[config.mk]
export PLATFORM = asap7
export DESIGN_NAME = led_fade_pwm
export DESIGN_NICKNAME = d
export VERILOG_FILES = /design/src/rtl/led_pkg.sv /design/src/rtl/led_pwm_core.sv /design/src/rtl/led_fade_pwm.sv
export SDC_FILE = /design/constraint.sdc
export NUM_CORES = 1
export LEC_CHECK = 0
export BUFFER_PORTS_ARGS = -buffer_cell BUFx2_ASAP7_75t_R
export CORE_ASPECT_RATIO = 0.8
export CORE_MARGIN = 1
export CORE_UTILIZATION = 51
export CORNER = BC
export DETAILED_ROUTE_END_ITERATION = 7
export GPL_TIMING_DRIVEN = 0
export PLACE_DENSITY = 0.82
export SETUP_SLACK_MARGIN = 20.0
export SKIP_CTS_REPAIR_TIMING = 1
export SLEW_MARGIN = 10
export SYNTH_ARGS = -nofsm -noshare
export SYNTH_HDL_FRONTEND = slang
export SYNTH_SLANG_ARGS = --single-unit
export TNS_END_PERCENT = 10
[constraint.sdc]
# times in ps, capacitances in fF
create_clock -name clk_128M -period 750 [get_ports clk_128M]
set_input_delay 225 -clock clk_128M [delete_from_list [all_inputs] [get_ports clk_128M]]
set_output_delay 225 -clock clk_128M [all_outputs]
set_load 5 [all_outputs]
[src/rtl/led_pkg.sv]
// Shared LED constants and state encoding for the blink generator and the fade/PWM driver.
package led_pkg;

  localparam int unsigned CLK_HZ       = 128_000_000;
  localparam int unsigned PWM_BITS_DEF = 8;
  localparam int unsigned FADE_DIV_DEF = 980;

  localparam logic [1:0] OFF  = 2'd0;
  localparam logic [1:0] UP   = 2'd1;
  localparam logic [1:0] ON   = 2'd2;
  localparam logic [1:0] DOWN = 2'd3;

  typedef enum logic [1:0] {
    StOff  = OFF,
    StUp   = UP,
    StOn   = ON,
    StDown = DOWN
  } led_state_e;

endpackage

[src/rtl/led_pwm_core.sv]
// PWM frame counter, frame-synchronous duty register and compare stage.
// Optional square-law duty curve when LED_FADE_GAMMA_EN is defined.
module led_pwm_core
  import led_pkg::*;
#(
  parameter int unsigned PWM_BITS = PWM_BITS_DEF
) (
  input  logic                clk_128M,
  input  logic                rst_n,
  input  logic [PWM_BITS-1:0] level,
  output logic                frame_tick,
  output logic                led
);

  localparam logic [PWM_BITS-1:0] CntLast = PWM_BITS'((1 << PWM_BITS) - 2);

  logic [PWM_BITS-1:0] cnt_q;
  logic [PWM_BITS-1:0] duty_q;
  logic [PWM_BITS-1:0] duty_d;
  logic                led_q;

  assign frame_tick = (cnt_q == CntLast);

`ifdef LED_FADE_GAMMA_EN
  logic [2*PWM_BITS-1:0] level_w;
  logic [2*PWM_BITS-1:0] level_sq;

  // level*(level+1) keeps both endpoints exact after the shift
  assign level_w  = {{PWM_BITS{1'b0}}, level};
  assign level_sq = level_w * (level_w + (2 * PWM_BITS)'(1));
  assign duty_d   = level_sq[2*PWM_BITS-1:PWM_BITS];
`else
  assign duty_d = level;
`endif

  always_ff @(posedge clk_128M) begin
    if (!rst_n) begin
      cnt_q  <= '0;
      duty_q <= '0;
      led_q  <= 1'b0;
    end else begin
      cnt_q <= frame_tick ? '0 : cnt_q + PWM_BITS'(1);
      if (frame_tick) begin
        duty_q <= duty_d;
      end
      led_q <= (cnt_q < duty_q);
    end
  end

  assign led = led_q;

endmodule

[src/rtl/led_fade_pwm.sv]
// Fades the LED linearly up/down toward the requested on/off state using a PWM drive.
// Define LED_FADE_GAMMA_EN for a square-law duty curve.
module led_fade_pwm
  import led_pkg::*;
#(
  parameter int unsigned PWM_BITS = PWM_BITS_DEF,
  parameter int unsigned FADE_DIV = FADE_DIV_DEF
) (
  input  logic                clk_128M,
  input  logic                rst_n,
  input  logic                led_req,
  input  logic [PWM_BITS-1:0] bright_max,
  output logic                led,
  output logic [PWM_BITS-1:0] level,
  output logic                busy
);

  localparam int unsigned DivW    = (FADE_DIV > 1) ? $clog2(FADE_DIV) : 1;
  localparam logic [DivW-1:0] DivLast = DivW'(FADE_DIV - 1);

  logic                req_q;
  led_state_e          state_q, state_d;
  logic [PWM_BITS-1:0] level_q, level_d;
  logic [PWM_BITS-1:0] target_q, target_d;
  logic [DivW-1:0]     div_q, div_d;
  logic                frame_tick;
  logic                step_tick;

  assign step_tick = frame_tick && (div_q == DivLast);

  always_comb begin
    state_d  = state_q;
    level_d  = level_q;
    target_d = target_q;
    unique case (state_q)
      StOff: begin
        if (req_q) begin
          target_d = bright_max;
          state_d  = StUp;
        end
      end
      StUp: begin
        if (!req_q) begin
          state_d = StDown;
        end else if (level_q >= target_q) begin
          state_d = StOn;
        end else if (step_tick) begin
          level_d = level_q + PWM_BITS'(1);
        end
      end
      StOn: begin
        if (!req_q) begin
          state_d = StDown;
        end
      end
      StDown: begin
        if (req_q) begin
          target_d = bright_max;
          state_d  = StUp;
        end else if (level_q == '0) begin
          state_d = StOff;
        end else if (step_tick) begin
          level_d = level_q - PWM_BITS'(1);
        end
      end
      default: state_d = StOff;
    endcase
  end

  // Restarting the divider on every transition gives a full step period before the first step
  always_comb begin
    div_d = div_q;
    if (state_d != state_q) begin
      div_d = '0;
    end else if (frame_tick) begin
      div_d = step_tick ? '0 : div_q + DivW'(1);
    end
  end

  always_ff @(posedge clk_128M) begin
    if (!rst_n) begin
      req_q    <= 1'b0;
      state_q  <= StOff;
      level_q  <= '0;
      target_q <= '0;
      div_q    <= '0;
    end else begin
      req_q    <= led_req;
      state_q  <= state_d;
      level_q  <= level_d;
      target_q <= target_d;
      div_q    <= div_d;
    end
  end

  led_pwm_core #(
    .PWM_BITS(PWM_BITS)
  ) u_core (
    .clk_128M  (clk_128M),
    .rst_n     (rst_n),
    .level     (level_q),
    .frame_tick(frame_tick),
    .led       (led)
  );

  assign level = level_q;
  assign busy  = (state_q == StUp) || (state_q == StDown);

endmodule

# Word level (Yosys, flattened, before mapping)
# Cells that the tools add are included.
# totals
ff_bits	46
input_bits	11
# op_classes
n_eq_ne	12
n_addsub	4
n_reduce_logical	10
muxes	15
magnitude_cmp	2
n_bitwise	1
# op_table
cell	n
8-bit 2-to-1 mux	6
8-bit by 1-bit adder with 8-bit output (second input constant)	2
8-bit one-hot mux with 2 select lines	1
2-bit 2-to-1 mux	6
2-bit inequality test (second input constant)	6
10-bit by 1-bit adder with 10-bit output (second input constant)	1
10-bit equality test (second input constant)	1
10-bit 2-to-1 mux	1
8-bit equality test (second input constant)	1
8-bit greater-or-equal comparator	1
8-bit zero test	1
8-bit < comparator	1
2-bit one-hot mux with 4 select lines	1
8-bit by 1-bit subtractor with 8-bit output (second input constant)	1
7-bit AND reduction	1
2-bit OR reduction	3
2-bit equality test (second input constant)	2
2-bit by 1-bit equality test with 1-bit output (second input constant)	1
2-bit zero test	1
2-bit inequality test	1
2-bit AND reduction	1
2-bit nonzero test	1
1-bit logical AND	1
1-bit logical OR	1
1-bit inverter	1

# Longest topological paths before layout
# depth
ltp_word	6
mapped_depth	12

# By module
# From an unflattened synthesis, not the netlist that was laid out.
# unflattened
cells_unflattened	291
area_unflattened_um2	38.068
# modules_own_cells
mod	seq_area_each_um2	instances	cells_each	area_per_inst_um2
led_fade_pwm	8.456	1	203	26.448
led_pwm_core	4.957	1	88	11.620

# Worst setup path before layout
# OpenSTA, ideal clock, no wires.
# synth_timing
path_kind	in2reg
from	input rst_n
to	register div_q[7]
t_arrival_ps	327.7
setup_ps	14.9
path_buffers	2
setup_slack_ps	407.4
cell_stages	6
cell_sequence	BUFx2 -> NAND2x1 -> NOR2x1 -> AO32x1 -> BUFx2 -> AND5x1
# synth_via
elab_chain_cells	2
# synth_rtl
item	line_no	source
start, declared	led_fade_pwm.sv:10	input logic rst_n,
1-bit inverter (no source line)	n/a	
2-bit OR reduction (no source line)	n/a	
end signal, assigned	led_fade_pwm.sv:92	div_q <= div_d;
end, declared	led_fade_pwm.sv:25	logic [DivW-1:0] div_q, div_d;
# Every way passes these cells.
# A chain may end at the register's enable or synchronous reset.

# Final worst setup path
# layout_timing
from	register level_q[2], in the netlist level[2]
to	output level[2]
# layout_rtl
item	line_no	source
start, declared	led_fade_pwm.sv:23	logic [PWM_BITS-1:0] level_q, level_d;
start signal, assigned	led_fade_pwm.sv:90	level_q <= level_d;
end, declared	led_fade_pwm.sv:14	output logic [PWM_BITS-1:0] level,
# No word-level cell between the ends.

==> summary.txt <==
Synthesis
  – Yosys warns: 1
  – Top_reg_cell synth: DFFHQNx1
  – Synthesized cell area: 36.2 um^2
  – Post-synthesis cell type count: 32
  – Xor/xnor cell area share of the yosys netlist: 0.0442
  – Simple-gate area share of the yosys netlist: 0.313
  – Largest family of logic cells by synthesized area: simple AND/OR/NAND/NOR gates
  – Post-synthesis area per instance: 0.126 um^2
  – Compound-Gate Fraction of Synth Area: 0.177
  – Post-synthesis adder-cell area fraction: 0.0257
  – Synthesized Nets: 300
  – Synth async-reset ratio: 0
  – FF+latch count, synth: 46
  – Sequential element share of the synthesized area: 0.370
  – Cells after Synth: 287

Global route
  – Global Route Usage Sum: 0.0718
  – First-pass GRT wire length: approximately 1000 um
  – Number of global-route vias before repair: 2411
  – Largest net degree at the start of global routing: 13
  – Total global routing overflow: 0

Power
  – Static leakage: 26.1 nW
  – Max VDD drop: 1.32 mV
  – Power per Cell Area: 5210 nW/um^2

Layout
  – Net count, final: 326
  – Area Growth Syn to Fin: 9.49%
  – Fill count: 371
  – Fraction of layout cells with a size suffix above 1: 0.349
  – Antenna diodes: 0
  – Fin cells: 366
  – Final core occ: 0.579

Drt
  – DRC Markers: 0
  – Via count: 2644
  – Post-Route WL: 626 um
  – Vias/cell: a little over 7
  – ANT nets after route: 0
  – DRT iter0 DRCs: 63
  – Detailed Routing Iterations Pass 1: 3
  – Average wire per cell in the routed design: 1.71 um

Floorplan
  – Row count: 27
  – Initial Util: 0.529
  – DIE AREA: ~110 um^2
  – Die W: 11.4 um
  – Core area: 68.5 um^2
  – Die Y-Extent: ~9.5 um
  – # IOs: 21

Placed design
  – Routability congestion estimate: about 0.52
  – Hpwl dp: 472 um
  – PortBufs: 19
  – Placed cell count: between 300 and 400

Clock network
  – Clock H-tree levels: 2
  – Clock latency on the worst-skew pair: just over 40 ps
  – CTS buffer count: 5
  – Clock Sinks: 46
  – CTS tree: built
  – Clock tree buffer depth: 2
  – Reg clk slew, reported paths: 28 ps
  – Root Buffer: BUFx2

Timing
  – Tcrit/Tclk final: 0.503
  – Relative slew margins: 0.745
  – Unrepaired setup endpoints after global routing: false
  – Final slew viol count: 0
  – Fin Setup TNS: 0 ps
  – Tmin final: 377 ps
  – Final setup vio count: 0
  – Worst Skew: slightly below 4 ps
  – Worst Tran Pin Value: around 82 ps
  – Final Hold Fails: 0
  – Max Freq: 2650 MHz

Worst setup path
  – Startpoint Class: flop
  – Critical Path RT: about 530 ps
  – Critical path class: flop to output port
  – Crit path cell chain: INVx1 -> BUFx2
  – Reg-to-reg slack, setup: around 470 ps
  – Worst path max stage delay: 55 ps
  – Worst Reg-to-Reg Cells: 12
  – Critical path origin: level[2]
  – Worst reg2reg path startpoint: state_q[1]
  – Worst EP arrival: approximately 150 ps
  – Setup crit end kind: output port
  – Slowest cell on the critical path: DFFHQNx1
  – Max Fanout on Critical Path: 7

Job
  – Max-cap viol count: 0

Run status
  – Run status: complete, no violations

Min path
  – Hold Crit Class: flop to flop
  – Worst hold start: u_core.cnt_q[0]
  – WHS Path Cells: 1
critical path, delay by kind of cell (launching register included):
kind | cells | cell delay (ps)
buffers and inverters | 2 | 56
flip-flops | 1 | 54
flip-flops by register name, summed over array words and instances, names as in the netlist:
| register | count |
|---|---|
| div_q | 10 |
| level | 8 |
| req_q | 1 |
| state_q | 2 |
| target_q | 8 |
| u_core.cnt_q | 8 |
| u_core.duty_q | 8 |
| u_core.led | 1 |
cell usage in the layout (no fill, tap or decap):
cell type	instances
NAND2x1	31
XNOR2x2	4
AND5x1	5
OR5x1	2
OA211x2	23
AO21x2	1
DFFHQNx1	46
AO32x1	4
MAJx2	4
BUFx4f	1
OAI21x1	5
OR3x2	1
AOI22x1	1
OR2x2	7
FAx1	2
OR3x1	14
OA21x2	5
OR4x1	5
AO221x1	2
BUFx2	40
AND3x2	1
NAND3x1	2
AND2x2	13
AND4x1	20
NOR2x1	8
AND3x1	12
OA22x2	2
AOI211x1	1
INVx2	1
INVx1	30
AO22x1	1
AO21x1	12
XOR2x2	6
Yosys cell counts, drive strengths merged, types with 4 or more instances:
master	instances	area [um^2]
AND3	13	1.15
BUF	16	1.17
XOR2	6	0.962
AND5	5	0.583
MAJ	4	0.525
OR4	5	0.510
AND2	13	1.14
OR3	15	1.33
AO32	4	0.467
OA21	5	0.510
OA211	23	2.68
OAI21	5	0.583
NOR2	8	0.700
INV	31	1.37
AND4	20	2.04
XNOR2	4	0.642
AO21	13	1.15
OR2	7	0.612
NAND2	31	2.71
DFFHQN	46	13.4
routing by layer:
metal | wire (um) | global-route usage | vias to the layer above
M7 | 0 | 0 | -
M6 | 0 | 0 | 0
M5 | 11 | 0.0138 | 0
M4 | 59 | 0.0278 | 14
M3 | 298 | 0.142 | 126
M2 | 256 | 0.164 | 1443
M1 | - | - | 1061
through the flow:
stage	setup slack (ps)	power [mW]	cell area, um^2	hold slack, ps
after global placement	400	0.169	39.2	47.4
after floorplan	407	0.162	36.2	46.1
after global routing	368	0.212	39.7	51.8
final	373	0.207	39.7	48.9
after detailed placement	399	0.170	39.2	47.7
after CTS	374	0.207	39.7	49.0
layout make-up:
| class | count | area (um^2) | share of cell area |
|---|---|---|---|
| tap | 54 | 1.57 | 0.0397 |
| sequential | 46 | 13.4 | 0.338 |
| clock buffer | 6 | 0.481 | 0.0121 |
| buffer | 16 | 1.17 | 0.0294 |
| multi-input combinational | 194 | 20.3 | 0.511 |
| timing repair buffer | 19 | 1.39 | 0.0349 |
| inverter | 31 | 1.37 | 0.0345 |
cell families after synthesis:
logic type               count (synthesis)
buffers and inverters                   47
XOR/XNOR                                10
flip-flops                              46
AND/OR/NAND/NOR                        121
adder cells (fa/ha/maj)                  6
AO/OA/AOI/OAI                           57
report_power, final:
part | internal [mW] | switching (mW) | leakage, nW
registers | 0.0996 | 0.00386 | 7.55
clock network | 0.0123 | 0.0283 | 0.304
logic | 0.0297 | 0.0329 | 18.3
total | 0.142 | 0.0651 | 26.1
path summary, 6_finish.rpt:
path                                   endpoint
worst max register to register         level[5]
worst min-delay path            u_core.cnt_q[0]
worst max-delay path                   level[2]
worst min register to register  u_core.cnt_q[0]
Note: power is estimated with default switching activity, not from simulation.
